## src/rtl/seg7_pkg.sv

```systemverilog
// seg7_pkg
//   Shared definitions for the multiplexed 7-segment display driver:
//   the segment vector type, bit positions of segments a..g within it,
//   and the segment patterns for codes 0-F plus all-off.
//   Segment vector layout: [6]=a [5]=b [4]=c [3]=d [2]=e [1]=f [0]=g, active-high.

package seg7_pkg;

    typedef logic [6:0] seg7_t;

    localparam int SEG_BIT_A = 6;
    localparam int SEG_BIT_B = 5;
    localparam int SEG_BIT_C = 4;
    localparam int SEG_BIT_D = 3;
    localparam int SEG_BIT_E = 2;
    localparam int SEG_BIT_F = 1;
    localparam int SEG_BIT_G = 0;

    localparam seg7_t SEG_BLANK = 7'b0000000;
    localparam seg7_t SEG_0     = 7'b1111110;
    localparam seg7_t SEG_1     = 7'b0110000;
    localparam seg7_t SEG_2     = 7'b1101101;
    localparam seg7_t SEG_3     = 7'b1111001;
    localparam seg7_t SEG_4     = 7'b0110011;
    localparam seg7_t SEG_5     = 7'b1011011;
    localparam seg7_t SEG_6     = 7'b1011111;
    localparam seg7_t SEG_7     = 7'b1110000;
    localparam seg7_t SEG_8     = 7'b1111111;
    localparam seg7_t SEG_9     = 7'b1111011;
    localparam seg7_t SEG_HA    = 7'b1110111;
    localparam seg7_t SEG_HB    = 7'b0011111;
    localparam seg7_t SEG_HC    = 7'b1001110;
    localparam seg7_t SEG_HD    = 7'b0111101;
    localparam seg7_t SEG_HE    = 7'b1001111;
    localparam seg7_t SEG_HF    = 7'b1000111;

    // Single-segment mask, e.g. seg_mask(SEG_BIT_G) isolates the middle bar.
    function automatic seg7_t seg_mask(input int bit_pos);
        seg7_t m;
        m = SEG_BLANK;
        m[bit_pos] = 1'b1;
        return m;
    endfunction

endpackage

```

## src/rtl/seg7_decode.sv

```systemverilog
// seg7_decode
//   Combinational BCD/hex code to 7-segment pattern decoder.
//   Ports:
//     code     in  [3:0]  digit code
//     hex_mode in         1: codes 10-15 show A,b,C,d,E,F; 0: those codes blank
//     seg      out seg7_t segment pattern, active-high, [6]=a .. [0]=g

module seg7_decode
    import seg7_pkg::*;
(
    input  logic [3:0] code,
    input  logic       hex_mode,
    output seg7_t      seg
);

    seg7_t hex_seg;

    always_comb begin
        hex_seg = SEG_BLANK;
        case (code)
            4'hA:    hex_seg = SEG_HA;
            4'hB:    hex_seg = SEG_HB;
            4'hC:    hex_seg = SEG_HC;
            4'hD:    hex_seg = SEG_HD;
            4'hE:    hex_seg = SEG_HE;
            4'hF:    hex_seg = SEG_HF;
            default: hex_seg = SEG_BLANK;
        endcase
    end

    always_comb begin
        seg = SEG_BLANK;
        case (code)
            4'h0:    seg = SEG_0;
            4'h1:    seg = SEG_1;
            4'h2:    seg = SEG_2;
            4'h3:    seg = SEG_3;
            4'h4:    seg = SEG_4;
            4'h5:    seg = SEG_5;
            4'h6:    seg = SEG_6;
            4'h7:    seg = SEG_7;
            4'h8:    seg = SEG_8;
            4'h9:    seg = SEG_9;
            default: seg = hex_mode ? hex_seg : SEG_BLANK;
        endcase
    end

endmodule

```

## src/rtl/seg7_scan_driver.sv

```systemverilog
// seg7_scan_driver
//   Multiplexed common-segment display driver for NUM_DIGITS digits.
//   A packed code word and per-digit decimal points are latched on a load
//   strobe; digits are then scanned, each for SCAN_DIV cycles of which the
//   first is a dark anti-ghosting cycle. All outputs are registered.
//   Optional feature: define SEG7_LZB_EN to blank leading zeros (digits
//   above digit 0 whose nibble and all higher nibbles are zero).
//   Ports:
//     clk      in   system clock, rising edge
//     rst_n    in   asynchronous reset, active-low
//     enable   in   1: scanning; 0: display dark, scan position held
//     load     in   strobe capturing bcd_in / dp_in (independent of enable)
//     bcd_in   in   [4*NUM_DIGITS-1:0] packed codes, nibble k = digit k
//     dp_in    in   [NUM_DIGITS-1:0]   decimal point per digit
//     seg_out  out  [6:0] segments a..g, active-high
//     dp_out   out  decimal point of the selected digit
//     dig_sel  out  [NUM_DIGITS-1:0] one-hot digit enable, zero when dark

module seg7_scan_driver
    import seg7_pkg::*;
#(
    parameter int NUM_DIGITS = 4,
    parameter int SCAN_DIV   = 1000,
    parameter int HEX_MODE   = 1
) (
    input  logic                    clk,
    input  logic                    rst_n,
    input  logic                    enable,
    input  logic                    load,
    input  logic [4*NUM_DIGITS-1:0] bcd_in,
    input  logic [NUM_DIGITS-1:0]   dp_in,
    output logic [6:0]              seg_out,
    output logic                    dp_out,
    output logic [NUM_DIGITS-1:0]   dig_sel
);

    localparam int CNT_W = $clog2(SCAN_DIV);
    localparam int IDX_W = (NUM_DIGITS > 1) ? $clog2(NUM_DIGITS) : 1;
    localparam logic [CNT_W-1:0] CNT_LAST = CNT_W'(SCAN_DIV - 1);
    localparam logic [IDX_W-1:0] IDX_LAST = IDX_W'(NUM_DIGITS - 1);

    logic [4*NUM_DIGITS-1:0] disp_q, disp_d;
    logic [NUM_DIGITS-1:0]   dpr_q, dpr_d;
    logic [CNT_W-1:0]        cnt_q, cnt_d;
    logic [IDX_W-1:0]        idx_q, idx_d;
    seg7_t                   seg_q, seg_d;
    logic                    dpo_q, dpo_d;
    logic [NUM_DIGITS-1:0]   sel_q, sel_d;

    logic [NUM_DIGITS-1:0]   lzb_mask;
    logic [3:0]              code_cur;
    logic                    dp_cur;
    logic                    lzb_cur;
    seg7_t                   dec_seg;

`ifdef SEG7_LZB_EN
    // Walk from the most significant digit down; a digit is blanked while
    // every nibble from it upward is zero. Digit 0 always stays visible.
    always_comb begin
        logic zero_above;
        zero_above = 1'b1;
        lzb_mask   = '0;
        for (int k = NUM_DIGITS - 1; k >= 0; k--) begin
            zero_above = zero_above & (disp_q[4*k +: 4] == 4'h0);
            if (k > 0) begin
                lzb_mask[k] = zero_above;
            end
        end
    end
`else
    assign lzb_mask = '0;
`endif

    // Select the current digit's code, decimal point and blank flag.
    always_comb begin
        code_cur = 4'h0;
        dp_cur   = 1'b0;
        lzb_cur  = 1'b0;
        for (int k = 0; k < NUM_DIGITS; k++) begin
            if (idx_q == IDX_W'(k)) begin
                code_cur = disp_q[4*k +: 4];
                dp_cur   = dpr_q[k];
                lzb_cur  = lzb_mask[k];
            end
        end
    end

    seg7_decode u_decode (
        .code     (code_cur),
        .hex_mode (HEX_MODE != 0),
        .seg      (dec_seg)
    );

    always_comb begin
        disp_d = disp_q;
        dpr_d  = dpr_q;
        cnt_d  = cnt_q;
        idx_d  = idx_q;
        seg_d  = SEG_BLANK;
        dpo_d  = 1'b0;
        sel_d  = '0;

        if (load) begin
            disp_d = bcd_in;
            dpr_d  = dp_in;
        end

        if (enable) begin
            if (cnt_q == CNT_LAST) begin
                cnt_d = '0;
                idx_d = (idx_q == IDX_LAST) ? '0 : idx_q + 1'b1;
            end else begin
                cnt_d = cnt_q + 1'b1;
            end
        end

        // cnt_q == 0 is the dark gap between digits to avoid ghosting.
        if (enable && (cnt_q != '0)) begin
            sel_d = NUM_DIGITS'(1) << idx_q;
            seg_d = lzb_cur ? SEG_BLANK : dec_seg;
            dpo_d = dp_cur;
        end
    end

    always_ff @(posedge clk or negedge rst_n) begin
        if (!rst_n) begin
            disp_q <= '0;
            dpr_q  <= '0;
            cnt_q  <= '0;
            idx_q  <= '0;
            seg_q  <= SEG_BLANK;
            dpo_q  <= 1'b0;
            sel_q  <= '0;
        end else begin
            disp_q <= disp_d;
            dpr_q  <= dpr_d;
            cnt_q  <= cnt_d;
            idx_q  <= idx_d;
            seg_q  <= seg_d;
            dpo_q  <= dpo_d;
            sel_q  <= sel_d;
        end
    end

    assign seg_out = seg_q;
    assign dp_out  = dpo_q;
    assign dig_sel = sel_q;

endmodule

```

## config.mk

```make
export PLATFORM = ihp-sg13g2
export DESIGN_NAME = seg7_scan_driver
export DESIGN_NICKNAME = d
export VERILOG_FILES = /design/src/rtl/seg7_pkg.sv /design/src/rtl/seg7_decode.sv /design/src/rtl/seg7_scan_driver.sv
export SDC_FILE = /design/constraint.sdc
export NUM_CORES = 1
export LEC_CHECK = 0
export BUFFER_PORTS_ARGS = -buffer_cell sg13g2_buf_4
export CAP_MARGIN = 20
export CORE_UTILIZATION = 55
export DETAILED_ROUTE_END_ITERATION = 10
export PLACE_DENSITY = 0.81
export SKIP_LAST_GASP = 1
export SYNTH_ARGS = -nofsm -noshare
export SYNTH_HDL_FRONTEND = slang
export SYNTH_SLANG_ARGS = --single-unit
```

## constraint.sdc

```tcl
create_clock -name clk -period 1.6 [get_ports clk]
set_clock_uncertainty 0.2 [all_clocks]
set_input_delay 0.32 -clock clk [delete_from_list [all_inputs] [get_ports clk]]
set_output_delay 0.32 -clock clk [all_outputs]
set_load 0.02 [all_outputs]
```

==> summary.md <==
| Metric | Value |
|---|---|
| Outcome | `finished, final reports clean` |
| Slew headroom | `90.6%` |
| Metal4 WL | `168 um` |
| Synth-to-layout area growth | `18.3%` |
| Kind of critical path | `reg -> reg` |
| Critical-path cell list | `mux4_1 -> buf_1 -> inv_1 -> nor2_1 -> a221oi_1` |
| Post-CTS Resized | `0` |
| Design Area, Final | `4270 um^2` |
| Sequential share of power | `69.4%` |
| Initial antenna violation count | `0` |
| Switching Share | `18.9%` |
| TritonCTS buffer count | `9` |
| Starting Density | `56.4%` |
| DR vias | `1,366` |
| Clk slew on worst S/H paths | `40 ps` |
| Netlist cell types | `28` |
| Metal2 wire length | `3080 um` |
| Final min period | `1490 ps` |
| Netlist Area Pre-Place | `3610 um^2` |
| Core Area | `6400 um^2` |
| Mapped Nets | `176` |
| Number of max-cap violations | `0` |
| Syn. warnings | `1` |
| Congestion Overflow GR | `0` |
| TritonCTS Sinks | `44` |
| Port Buffer Count | `35` |
| Syn Inst Count | `152` |
| Pin count of the biggest net entering global routing | `9` |
| Fin. Hold Viols | `0` |
| Area after DPL | `4120 um^2` |
| CP max stage delay | `320 ps` |
| Boundary pin count | `36` |
| Max-fanout violation count | `0` |
| CTS tree | `done` |
| Tap cells | `0` |
| Final #Nets | `231` |
| CP arrival | `1360 ps` |
| Vias in the first global route | `1,445` |
| Worst Max-Slew Pin Slew | `236 ps` |
| Tcrit/Tclk final | `92.9%` |
| Peak VDD IR | `3400 uV` |
| Int Power | `2.09 mW` |
| Setup crit start kind | `flip-flop` |
| Die H | `116 um` |
| HP Class | `in -> reg` |
| Slowest cell on crit path | `mux4_1` |
| Delay-heaviest family, CP | `multiplexers` |
| FMAX | `0.673 GHz` |
| Syn avg cell area | `23.7 um^2` |
| Seq/Total Area, Yosys | `59.7%` |
| Initial drt markers | `75` |
| Die W | `116 um` |
| Vias/cell | `6.54` |
| Std cell rows | `21` |
| Most frequent cells in the layout | `buf_4 (44), dfrbpq_1 (44), mux2_1 (21)` |
| Tot GR Track Use | `6.23%` |
| Comb power frac | `13.1%` |
| RSZ-0062 raised after global routing | `no` |
| RD Place Congestion | `0.541` |
| Min-delay src | `enable` |
| Wire length on Metal3 | `2500 um` |
| TritonRoute pass-1 iters | `4` |
| Clock buffer depth | `2` |
| Die area | `13,500 um^2` |
| ANT nets after route | `0` |
| Flops & latches, synth | `44` |
| Clock Tree Root | `buf_4` |
| Crit Reg-Reg Startpoint | `idx_q[1]` |
| Worst-path fanout max | `6` |
| Setup TNS | `0 ps` |
| Setup violations, final | `0` |
| Critical path capture point type | `flip-flop` |
| Hold_buf cts | `0` |
| Clock H-tree levels | `3` |
| Clk pwr share | `17.4%` |
| Psw | `0.485 mW` |
| Clk Latency, worst-skew pair | `220 ps` |
| N_diodes | `0` |
| Post-Route WL | `5750 um` |
| Post-CTS Setup Bufs | `0` |
| LEAKAGE | `165 nW` |
| Final Slew Violations | `0` |
| Pwr per Cell Area | `602 nW/um^2` |
| HPWL after DPL | `4550 um` |
| Crit path required time | `1480 ps` |
| Routed WL per cell | `27.5 um` |
| Critical Path Source | `idx_q[1]` |
| Share of layout cells above drive strength 1 | `21.5%` |
| Buf/Inv on CP | `2` |
| DRC | `0` |
| Global-route wire length before repair | `9380 um` |
-- power groups by stage --
stage | Clock [mW] | Sequential [mW] | Combinational (mW)
finish | 0.448 | 1.79 | 0.338
global route | 0.505 | 1.80 | 0.371
CTS | 0.461 | 1.78 | 0.340
detailed placement | 0 | 1.80 | 0.334
global placement | 0 | 1.79 | 0.318
floorplan | 0 | 1.79 | 0.186
-- kinds of logic after synthesis --
| logic type | share of synthesized area [%] |
|---|---|
| buf+inv | 4.32 |
| compound gates | 5.28 |
| flops | 59.7 |
| xor+xnor | 4.42 |
| simple gates | 10.4 |
| mux | 15.8 |
-- per-stage QoR --
step / worst slack, ps / hold slack [ps] / util, % / std cells / power [mW]
after floorplan: 304 / 69.5 / - / 152 / 1.98
after global placement: 216 / 86.3 / 64.3 / 196 / 2.11
after detailed placement: 159 / 98.7 / 64.3 / 196 / 2.13
after CTS: 142 / 38.7 / 66.7 / 209 / 2.58
after global routing: 40.9 / 23.3 / 66.7 / 209 / 2.68
final: 113 / 47.6 / 66.7 / 209 / 2.57
-- synthesized netlist by cell type, drive strengths merged --
cell type	count	share of area (%)
or3	1	0.35
mux4	5	5.3
o21ai	6	1.5
and2	2	0.50
xor2	5	2.0
nor2	11	2.2
or2	1	0.30
a21o	2	0.70
mux2	21	11
a21oi	1	0.25
nor4	2	0.60
inv	6	0.90
xnor2	6	2.4
a221oi	7	2.8
nor2b	2	0.50
dfrbpq	44	60
and4	3	1.2
nand2	6	1.2
nand2b	2	0.50
buf	8	3.4
nand3	3	0.75
nor3	4	1.0
nand4	3	0.90
nand3b	1	0.35
-- worst register-to-register path, stage delays in order, from the launching register on --
cell and delay [ps]:
dfrbpq_1 300, mux4_1 320, buf_1 140, inv_1 110, nor2_1 90, a221oi_1 180
-- sequential cells by signal, summed over array words and instances, names as in the netlist --
register / count
dig_sel: 4
seg_out: 7
idx_q: 2
disp_q: 16
dp_out: 1
dpr_q: 4
cnt_q: 10
-- path summary, 6_finish.rpt --
kind | endpoint | slack [ps] | cells after the start
max | seg_out[4] | 110 | 5
min in group asynchronous | seg_out[1] | 110 | 1
max reg2reg | seg_out[4] | 110 | 5
min reg2reg | cnt_q[2] | 110 | 1
min | cnt_q[0] | 50 | 2
max in group asynchronous | cnt_q[1] | 790 | 2
-- layer usage --
metal | share of wire [%] | track usage (%) | vias to the layer above
Metal5 | 0 | 0 | -
Metal4 | 2.9 | 0.176 | 0
Metal3 | 43 | 9.27 | 36
Metal2 | 54 | 16.5 | 632
Metal1 | - | - | 698
-- final cells by class --
type	count	area [um^2]
Fill cell	287	2130
Clock inverter	4	21.8
Clock buffer	9	131
Timing Repair Buffer	52	631
Multi-Input combinational cell	94	1300
Sequential cell	44	2160
Inverter	6	32.7
Note: power is estimated with default switching activity, not from simulation.
